===== config.mk =====
export PLATFORM = ihp-sg13g2
export DESIGN_NAME = matrix_writeback
export DESIGN_NICKNAME = d
export VERILOG_FILES = /design/src/rtl/matrix_writeback.sv
export SDC_FILE = /design/constraint.sdc
export NUM_CORES = 1
export LEC_CHECK = 0
export ABC_CLOCK_PERIOD_IN_PS = 2650
export CAP_MARGIN = 10
export CORE_ASPECT_RATIO = 0.5
export CORE_MARGIN = 35
export CORE_UTILIZATION = 60
export DETAILED_ROUTE_END_ITERATION = 8
export DONT_BUFFER_PORTS = 1
export PLACE_DENSITY_LB_ADDON = 0.15
export SYNTH_ARGS = -nofsm -noshare
export SYNTH_HDL_FRONTEND = slang
export SYNTH_SLANG_ARGS = --single-unit

===== constraint.sdc =====
create_clock -name clk -period 2.65 [get_ports clk]
set_input_delay 0.1325 -clock clk [delete_from_list [all_inputs] [get_ports clk]]
set_output_delay 0.1325 -clock clk [all_outputs]
set_load 0.03 [all_outputs]

===== src/rtl/matrix_writeback.sv =====
// matrix_writeback: captures a packed matrix result and serialises the active
// n x n (or single determinant) elements into byte-wide data memory, row-major,
// then reports done/error or enters a sticky halt on the end-of-program opcode.
module matrix_writeback #(
  parameter int ADDR_W  = 8,
  parameter int MAX_DIM = 5
) (
  input  logic                         clk,
  input  logic                         reset,
  input  logic                         start,
  input  logic [2:0]                   opcode,
  input  logic [MAX_DIM*MAX_DIM*8-1:0] result,
  input  logic [7:0]                   matriz_size,
  input  logic [ADDR_W-1:0]            base_addr,
  input  logic                         mem_ready,
  output logic                         mem_we,
  output logic [ADDR_W-1:0]            mem_addr,
  output logic [7:0]                   mem_wdata,
  output logic                         busy,
  output logic                         done,
  output logic                         error,
  output logic                         halted
);

  localparam int DATA_W = 8;
  localparam int RES_W  = MAX_DIM * MAX_DIM * DATA_W;
  localparam int CNT_W  = $clog2(MAX_DIM + 1);
  localparam int OFS_W  = $clog2(RES_W);
  localparam int LIN_W  = 2 * CNT_W + 1;

  localparam logic [2:0] OP_DET  = 3'b110;
  localparam logic [2:0] OP_HALT = 3'b111;

  typedef enum logic [1:0] {
    IDLE   = 2'd0,
    WRITE  = 2'd1,
    FINISH = 2'd2,
    HALT   = 2'd3
  } state_t;

  state_t state, state_d;

  logic [CNT_W-1:0] row, col, row_d, col_d;
  logic             err_q, err_d;
  logic             halt_ent_q, halt_ent_d;

  // Operands latched at start; the transfer never looks at the input ports again.
  logic [RES_W-1:0]  result_p0;
  logic [CNT_W-1:0]  size_p0;
  logic [ADDR_W-1:0] base_p0;
  logic              det_p0;

  logic                     capture;
  logic                     size_ok;
  logic                     col_end;
  logic                     last_elem;
  logic [OFS_W-1:0]         bit_ofs;
  logic [LIN_W-1:0]         lin;
  logic signed [DATA_W-1:0] elem;

  assign capture = (state == IDLE) && start;
  assign size_ok = (matriz_size >= 8'd2) && (matriz_size <= 8'(MAX_DIM));

  // The packed result always uses MAX_DIM-wide rows; memory uses n-wide rows.
  assign bit_ofs = OFS_W'(DATA_W) * (OFS_W'(row) * OFS_W'(MAX_DIM) + OFS_W'(col));
  assign elem    = result_p0[bit_ofs +: DATA_W];
  assign lin     = LIN_W'(row) * LIN_W'(size_p0) + LIN_W'(col);

  assign col_end   = (col == size_p0 - CNT_W'(1));
  // A determinant produces a single scalar stored at element (0,0).
  assign last_elem = det_p0 || (col_end && (row == size_p0 - CNT_W'(1)));

  // Capture stage: operand registers loaded only on an accepted start
  always_ff @(posedge clk) begin
    if (capture) begin
      result_p0 <= result;
      size_p0   <= matriz_size[CNT_W-1:0];
      base_p0   <= base_addr;
      det_p0    <= (opcode == OP_DET);
    end
  end

  // Control state: FSM state, element counters and pending flags
  always_ff @(posedge clk) begin
    if (reset) begin
      state      <= IDLE;
      row        <= '0;
      col        <= '0;
      err_q      <= 1'b0;
      halt_ent_q <= 1'b0;
    end else begin
      state      <= state_d;
      row        <= row_d;
      col        <= col_d;
      err_q      <= err_d;
      halt_ent_q <= halt_ent_d;
    end
  end

  // Next-state, counter advance and output decode
  always_comb begin
    state_d    = state;
    row_d      = row;
    col_d      = col;
    err_d      = err_q;
    halt_ent_d = 1'b0;
    mem_we     = 1'b0;
    mem_addr   = '0;
    mem_wdata  = '0;
    busy       = (state != IDLE);
    done       = 1'b0;
    error      = 1'b0;
    halted     = 1'b0;

    case (state)
      IDLE: begin
        if (start) begin
          row_d = '0;
          col_d = '0;
          err_d = 1'b0;
          if (opcode == OP_HALT) begin
            state_d    = HALT;
            halt_ent_d = 1'b1;
          end else if (!size_ok) begin
            err_d   = 1'b1;
            state_d = FINISH;
          end else begin
            state_d = WRITE;
          end
        end
      end

      WRITE: begin
        mem_we    = 1'b1;
        mem_addr  = base_p0 + ADDR_W'(lin);
        mem_wdata = elem;
        if (mem_ready) begin
          if (last_elem) begin
            state_d = FINISH;
          end else if (col_end) begin
            col_d = '0;
            row_d = row + CNT_W'(1);
          end else begin
            col_d = col + CNT_W'(1);
          end
        end
      end

      FINISH: begin
        done    = 1'b1;
        error   = err_q;
        err_d   = 1'b0;
        state_d = IDLE;
      end

      HALT: begin
        halted = 1'b1;
        done   = halt_ent_q;
      end

      default: state_d = IDLE;
    endcase
  end

endmodule


# Word level (Yosys, flattened, before mapping)
# Cells that the tools add are included.
[op_classes]
addsub = 6
mul = 2
n_lt_le_gt_ge = 2
n_eq_ne = 12
shift = 1
muxes = 26
bitwise_logic = 2
n_reduce_logical = 14
[ops]
columns = ["operator", "count"]
rows = [
  ["$shiftx A200 B9 Y8", 1],
  ["$mux W3", 7],
  ["$mux W8", 2],
  ["$pmux W3 S2", 2],
  ["$mux W2", 5],
  ["$ne A2 B2 Y1 const B", 5],
  ["$add A8 B7 Y8", 1],
  ["$ge A8 B2 Y1 const B", 1],
  ["$le A8 B3 Y1 const B", 1],
  ["$reduce_and A4 Y1", 2],
  ["$add A6 B3 Y7", 1],
  ["$mux W1", 7],
  ["$add A3 B1 Y3 const B", 2],
  ["$eq A3 B3 Y1", 2],
  ["$eq A3 B3 Y1 const B", 2],
  ["$mul A3 B3 Y6", 1],
  ["$pmux W2 S3", 1],
  ["$reduce_bool A2 Y1", 3],
  ["$add A5 B3 Y5", 1],
  ["$mul A3 B3 Y5 const B", 1],
  ["$reduce_and A5 Y1", 1],
  ["$eq A2 B2 Y1 const B", 2],
  ["$pmux W1 S2", 2],
  ["$logic_and A1 B1 Y1", 3],
  ["8 further kinds", 9],
]
[word_totals]
regBits = 222
in_bits = 223
output_inout_bits = 21
wordCells = 74

# Logic depth before layout (Yosys ltp)
# Gate-level depths: netlist (run 1).
[depth]
depth_word = 7
mapped_depth = 14

# Worst setup path after synthesis (run 1)
# OpenSTA, ideal clock, no wires.
[synth_timing]
path_kind = "register to output"
startpoint = "reg row[0]"
endpoint = "out mem_wdata[5]"
arrival_ns = 1.738
t_required_ns = 2.518
path_slack_ns = 0.779
path_stages_with_launch = 11
path_buffers = 5
cell_sequence = "dfrbpq_1 -> buf_16 -> buf_16 -> buf_2 -> xor2_1 -> buf_2 -> buf_2 -> mux4_1 -> mux4_1 -> nor2b_1 -> nor3_1"
[synth_between]
elab_chain_len = 4
[synth_rtl]
columns = ["item", "line_no", "source"]
rows = [
  ["from (decl)", "43", "logic [CNT_W-1:0] row, col, row_d, col_d;"],
  ["from (signal assigned)", "93", "row <= row_d;"],
  ["$mul A3 B3 Y5", "65", "assign bit_ofs = OFS_W'(DATA_W) * (OFS_W'(row) * OFS_W'(MAX_DIM) + OFS_W'(col));"],
  ["$add A5 B3 Y5", "65", ""],
  ["$shiftx A200 B9 Y8", "66", "assign elem = result_p0[bit_ofs +: DATA_W];"],
  ["$mux W8", "115", "case (state)"],
  ["to (decl)", "18", "output logic [7:0] mem_wdata,"],
]
# Every way passes these cells.

# Worst setup path after layout (run 1)
[layout_timing]
startpoint = "reg row[1]"
endpoint = "out mem_addr[7]"
[layout_between]
elab_chain_len = 4
[layout_rtl]
columns = ["item", "line_no", "source"]
rows = [
  ["$mul A3 B3 Y6", "67", "assign lin = LIN_W'(row) * LIN_W'(size_p0) + LIN_W'(col);"],
  ["$add A6 B3 Y7", "67", ""],
  ["$add A8 B7 Y8", "135", "mem_addr = base_p0 + ADDR_W'(lin);"],
  ["$mux W8", "115", ""],
  ["to (decl)", "17", "output logic [ADDR_W-1:0] mem_addr,"],
]
# Every way passes these cells.

==> flow_summary.ini, run 1 <==
[drt]
post_drt_wl_per_cell_um = 39.18
drc = 0
wl_um = 53130
firstDrtPassIters = 8
vias = 8476
drt_iter0_drc = 521
postRouteAntennaNets = 0
via_per_inst = 6.251

[worst_setup_path]
critical_path_class = reg -> out
cp-startpoint = row[1]$_SDFFE_PP0P_
required_ns = 2.52
cp-start-kind = register
r2r-start = row[0]$_SDFFE_PP0P_
crit_path_end_kind = output pin
path_max_fanout = 7
r2r_end = row[2]$_SDFFE_PP0P_
r2r_slack_ns = 0.99
r2r_cells = 10
cp.arrival_ns = 2.41

[hold_path]
hold_path_startpoint = mem_ready
hold_path_depth = 3
hold_path_end = state[0]$_SDFFE_PP0P_
hold_class = in -> reg

[layout]
multiInputGateArea_um2 = 8787
fin_area_um2 = 27150
nets = 1580
stdcell_count = 1356
nFillCells = 979
synthToLayoutAreaGrowth_pct = 32.27
seqCellArea_um2 = 10880
num_antenna_cells = 0
drive_gt1_share_pct = 5.383

[synthesis]
syn_area_per_cell_um2 = 24.04
synth_xor_area_share_pct = 1.909
synth_comb_area_leader = multiplexers
seq_area_frac_synth_pct = 52.97
synthFlopType = dfrbpq_1
synth_seq_cells = 222
yosysWarnings = 1
synth-simple-area-share_pct = 6.726
synthCells = 854
synth_compound_area_share_pct = 4.312
synth_cell_type_count = 39
synth_area_um2 = 20530
synth_mux_area_share_pct = 29.84

[global_route]
grt_max_degree = 11
antenna_found_initial = 1
track_usage_pct = 10.09
gr-total-overflow = 0
grt_pass1_wl_um = 76090
grt_pass1_vias = 8915

[cts]
cts.clk_slew.worst_paths_ns = 0.03
clk_latency_ns = 0.30
clockBufferDepth = 3
clockRootBuffer = buf_8
htreeDepth = 2
cts_tree = done
clock_sinks = 222
numCtsBuffers = 33

[run_status]
status = finished clean

[timing]
relSlewSlack_pct = 82.10
final.setup.tns_ns = 0
drv_fanout = 0
holdWs_ns = 0.05795
max_slew.worst_pin.slew_ns = 0.4489
clock_skew_ns = 0.01121
slew_violations = 0
rsz0062_at_grt = true
timing.fmax_mhz = 393.3
final.setup.worst_slack_ns = 0.1077
hold_viol = 0
period_needed_ns = 2.542
finalSetupViolCount = 0
fin_crit_sh_pct = 95.94

[die]
die_w_um = 331.6
fp.coreArea_um2 = 32570
tap_cells = 0
die-area_um2 = 66580
chipHeight_um = 200.8
io_pins = 244
fp-row-count = 33
start_util_pct = 63.03

[placement]
place_inst = 1101
dpl_cell_area_um2 = 22170
dpl.hpwl_um = 37550
place.gp.congestion = 0.5432
io_buffers = 0
place_ws_ns = 0.4601

[power]
power_density_nw_per_um2 = 332.4
p_clk_share_pct = 29.3
switchingPower_mw = 1.593
pwr-share-comb_pct = 11.9
p_leak_nw = 611.2
pwr-share-seq_pct = 58.8
ir_worst_vdd_v = 0.003573
intPower_mw = 7.433
switching_share_pct = 17.64

[run]
max-cap-violations = 0
## power by group through the flow
stage	combinational [mW]	clock (mW)	sequential, mW
finish	1.08	2.64	5.30
global route	1.15	2.75	5.34
CTS	1.04	2.62	5.28
detailed placement	0.813	0	5.31
global placement	0.799	0	5.30
floorplan	0.705	0	5.22
## cell families after synthesis
group           after synthesis
flops                       222
simple gates                155
mux                         276
compound gates               83
buf+inv                      90
other cells                   1
xor+xnor                     27
## flip-flops by register name, indices dropped and copies added, names as in the netlist
| register | cells |
|---|---|
| size_p0 | 3 |
| row | 3 |
| err_q | 1 |
| base_p0 | 8 |
| halt_ent_q | 1 |
| result_p0 | 200 |
| state | 2 |
| col | 3 |
| det_p0 | 1 |
## cell usage in the layout (no fill, tap or decap), drive strengths merged
master	n
nand3b	5
xor2	8
mux4	56
a22oi	7
and2	16
nor2b	19
and4	2
a221oi	16
and3	1
dlygate4sd3	218
nor4	2
buf	133
mux2	220
or2	2
a21o	7
dfrbpq	222
nand4	4
tiehi	222
nand2b	13
nor2	31
o21ai	31
or4	3
nand3	9
nor3	18
nand2	30
a21oi	22
xnor2	19
inv	20
## layer usage
metal   track usage [%]  up-vias  wire length [µm]
Metal5                0        -                34
Metal3            13.64      274             19640
Metal1                -     4140                 -
Metal2            28.21     4060             31490
Metal4           0.3028        2              1967
## through the flow
stage / util (%) / power, mW
3_5_place_dp: 68.07 / 6.125
3_3_place_gp: 68.07 / 6.097
4_1_cts: 83.28 / 8.945
2_1_floorplan: - / 5.930
6_report: 83.37 / 9.026
5_1_grt: 83.37 / 9.241
## synth_stat cells, drive strengths merged (7+ instances only)
master / count / share of area [%]
dfrbpq: 222 / 53
mux2: 220 / 19
a21oi: 22 / 1.0
xnor2: 19 / 1.3
inv: 19 / 0.54
nor3: 18 / 0.83
and2: 16 / 0.71
a22oi: 7 / 0.37
nand2b: 13 / 0.57
nor2: 31 / 1.1
a21o: 7 / 0.44
nand3: 9 / 0.40
a221oi: 16 / 1.1
nor2b: 19 / 0.86
o21ai: 31 / 1.4
nand2: 30 / 1.1
xor2: 8 / 0.57
buf: 71 / 3.7
mux4: 56 / 10
## critical path, stage by stage, from the launching register on
cell	delay [ns]
dfrbpq_1	0.25
buf_1	0.18
buf_1	0.13
a22oi_1	0.12
a221oi_1	0.19
a221oi_1	0.17
nor2_1	0.22
nor3_2	0.10
or4_1	0.27
o21ai_1	0.11
nand3_1	0.17
a21oi_2	0.19
## area by class of cell
| class | count | share of cell area [%] |
|---|---|---|
| sequential | 222 | 40.05 |
| multi-input combinational | 541 | 32.36 |
| timing repair buffer | 318 | 16.11 |
| tie | 222 | 5.933 |
| clock buffer | 33 | 5.112 |
| inverter | 19 | 0.4076 |
| clock inverter | 1 | 0.02673 |
## timing repair
action / CTS / global route
setup buffers: 0 / 2
setup endpoints to repair: 0 / 5
hold buffers: 218 / 0
gates resized for setup: 0 / 1
endpoints found under the hold margin: 222 / 0
## worst max-delay path by stage
stage                   endpoint  slack (ns)  depth (start not counted)
detailed placement   mem_addr[7]        0.46                         11
global placement     mem_addr[7]        0.58                         11
floorplan           mem_wdata[5]        0.78                         10
global route         mem_addr[7]       -0.07                         11
finish               mem_addr[7]        0.11                         11
CTS                  mem_addr[7]        0.11                         11
Note: power is estimated with default switching activity, not from simulation.
==> run 2: changes to the inputs <==
--- a/config.mk
+++ b/config.mk
@@ -7,7 +7,7 @@
 export LEC_CHECK = 0
 export ABC_CLOCK_PERIOD_IN_PS = 2650
 export CAP_MARGIN = 10
-export CORE_ASPECT_RATIO = 0.5
+export CORE_ASPECT_RATIO = 0.7
 export CORE_MARGIN = 35
 export CORE_UTILIZATION = 60
 export DETAILED_ROUTE_END_ITERATION = 8
==> flow_summary.ini, run 2 (synthesis gave the netlist of run 1 again) <==
[run_status]
status = finished clean

[global_route]
antenna_found_initial = 1
track_usage_pct = 10.15
grt_pass1_wl_um = 74970
grt_max_degree = 11
gr-total-overflow = 0
grt_pass1_vias = 8995

[cts]
clockBufferDepth = 3
cts.clk_slew.worst_paths_ns = 0.03
htreeDepth = 2
clk_latency_ns = 0.30
clock_sinks = 222
clockRootBuffer = buf_8
cts_tree = done
numCtsBuffers = 33

[drt]
wl_um = 52910
wl_metal4_um = 1395
drt_iter0_drc = 524
firstDrtPassIters = 4
via_per_inst = 6.102
vias = 8305
wl_metal3_um = 23410
drc = 0
post_drt_wl_per_cell_um = 38.87
drt-metal2-wl_um = 28100
postRouteAntennaNets = 0

[worst_setup_path]
cp.arrival_ns = 2.37
crit_path_end_kind = output pin
r2r-start = size_p0[2]$_DFFE_PP_
critical_path_class = reg -> out
r2r_slack_ns = 0.79
cp-start-kind = register
r2r_cells = 10
r2r_end = col[1]$_SDFFE_PP0P_
required_ns = 2.52
path_max_fanout = 7

[run]
max-cap-violations = 0

[layout]
nets = 1585
nFillCells = 1054
layout_commonest_cell = tiehi
drive_gt1_share_pct = 5.364
reg_top3 = result_p0: 200 flops, base_p0: 8 flops
num_antenna_cells = 0
largest_reg_flops = 200
synthToLayoutAreaGrowth_pct = 32.58
fin_area_um2 = 27220
final_cell_mix = tiehi (222), dfrbpq_1 (221), mux2_1 (220)
top_register = result_p0

[timing]
fin_crit_sh_pct = 94.36
drv_fanout = 0
clock_skew_ns = 0.006620
hold_viol = 0
max_slew.worst_pin.slew_ns = 0.4862
slew_violations = 0
holdWs_ns = 0.03084
timing.fmax_mhz = 399.9
period_needed_ns = 2.501
finalSetupViolCount = 0
relSlewSlack_pct = 80.61

[die]
tap_cells = 0
chipHeight_um = 224.8
start_util_pct = 61.49
die-area_um2 = 65430
fp.coreArea_um2 = 33390
fp-row-count = 40
io_pins = 244
die_w_um = 291.1

[power]
p_leak_nw = 656.5
power_density_nw_per_um2 = 331.1
ir_worst_vdd_v = 0.004866

[hold_path]
hold_path_end = err_q$_SDFFE_PP0P_
hold_class = in -> reg
hold_path_startpoint = start
hold_path_depth = 3

[placement]
io_buffers = 0
dpl_cell_area_um2 = 22170
place.gp.congestion = 0.5601
dpl.hpwl_um = 38360
==> run 2: cell count changes in the layout (fill, tap and decap cells not counted), sizes merged <==
cell	delta
buf	+6
dlygate4sd3	-1
==> run 2: power by group <==
group	internal, mW	switching [mW]
logic	0.675	0.395
clock network	1.67	0.965
registers	5.09	0.220
==> run 2: cell type report <==
class	instances	area (µm²)	share of cell area (%)
multi-input cells	541	8787	32.28
tie cells	222	1611	5.920
flip-flops and latches	222	10880	39.96
clock buffers	33	1388	5.100
repair buffers	323	4436	16.30
clock inverters	1	7.258	0.02666
inverters	19	110.7	0.4066
==> run 2: layer usage <==
metal   vias to the layer above  GRT usage, %  part of all wire, %
Metal2                     3982         24.93                   53
Metal1                     4140             -                    -
Metal4                        0        0.2180                  2.6
Metal5                        -             0                    0
Metal3                      183         16.29                   44
==> run 2: what timing repair did <==
| action | CTS | global route |
|---|---|---|
| endpoints found under the setup margin | 0 | 12 |
| hold buffers | 217 | 0 |
| setup buffers | 0 | 9 |
| resized for setup | 0 | 8 |
| hold endpoints to repair | 222 | 0 |
==> run 2: worst max-delay path by stage <==
stage,from,endpoint,cells after the start
floorplan,row[0]$_SDFFE_PP0P_,mem_wdata[5],10
global placement,col[1]$_SDFFE_PP0P_,mem_wdata[5],10
detailed placement,col[1]$_SDFFE_PP0P_,mem_wdata[5],10
CTS,col[1]$_SDFFE_PP0P_,mem_wdata[5],10
global route,col[1]$_SDFFE_PP0P_,mem_wdata[5],10
finish,row[0]$_SDFFE_PP0P_,mem_addr[7],12
==> run 2: worst max-delay path, stage by stage (launching register included) <==
cell	delay, ns
dfrbpq_1	0.24
buf_1	0.20
a21o_2	0.13
o21ai_1	0.05
a221oi_1	0.26
buf_1	0.13
nand2_1	0.06
a221oi_1	0.16
a21oi_1	0.09
or4_1	0.27
o21ai_1	0.12
nand3_1	0.16
a21oi_2	0.20
==> run 2: through the flow <==
| stage | utilization [%] | setup TNS, ns | worst slack (ns) | cells | power (mW) |
|---|---|---|---|---|---|
| after detailed placement | 66.41 | 0 | 0.3816 | 1100 | 6.135 |
| final | 81.53 | 0 | 0.1495 | 1361 | 9.012 |
| after floorplan | - | 0 | 0.7792 | 1075 | 5.930 |
| after global placement | 66.41 | 0 | 0.3200 | 1100 | 6.114 |
| after global routing | 81.53 | -0.07484 | -0.02850 | 1361 | 9.225 |
| after CTS | 81.21 | 0 | 0.01818 | 1351 | 8.933 |
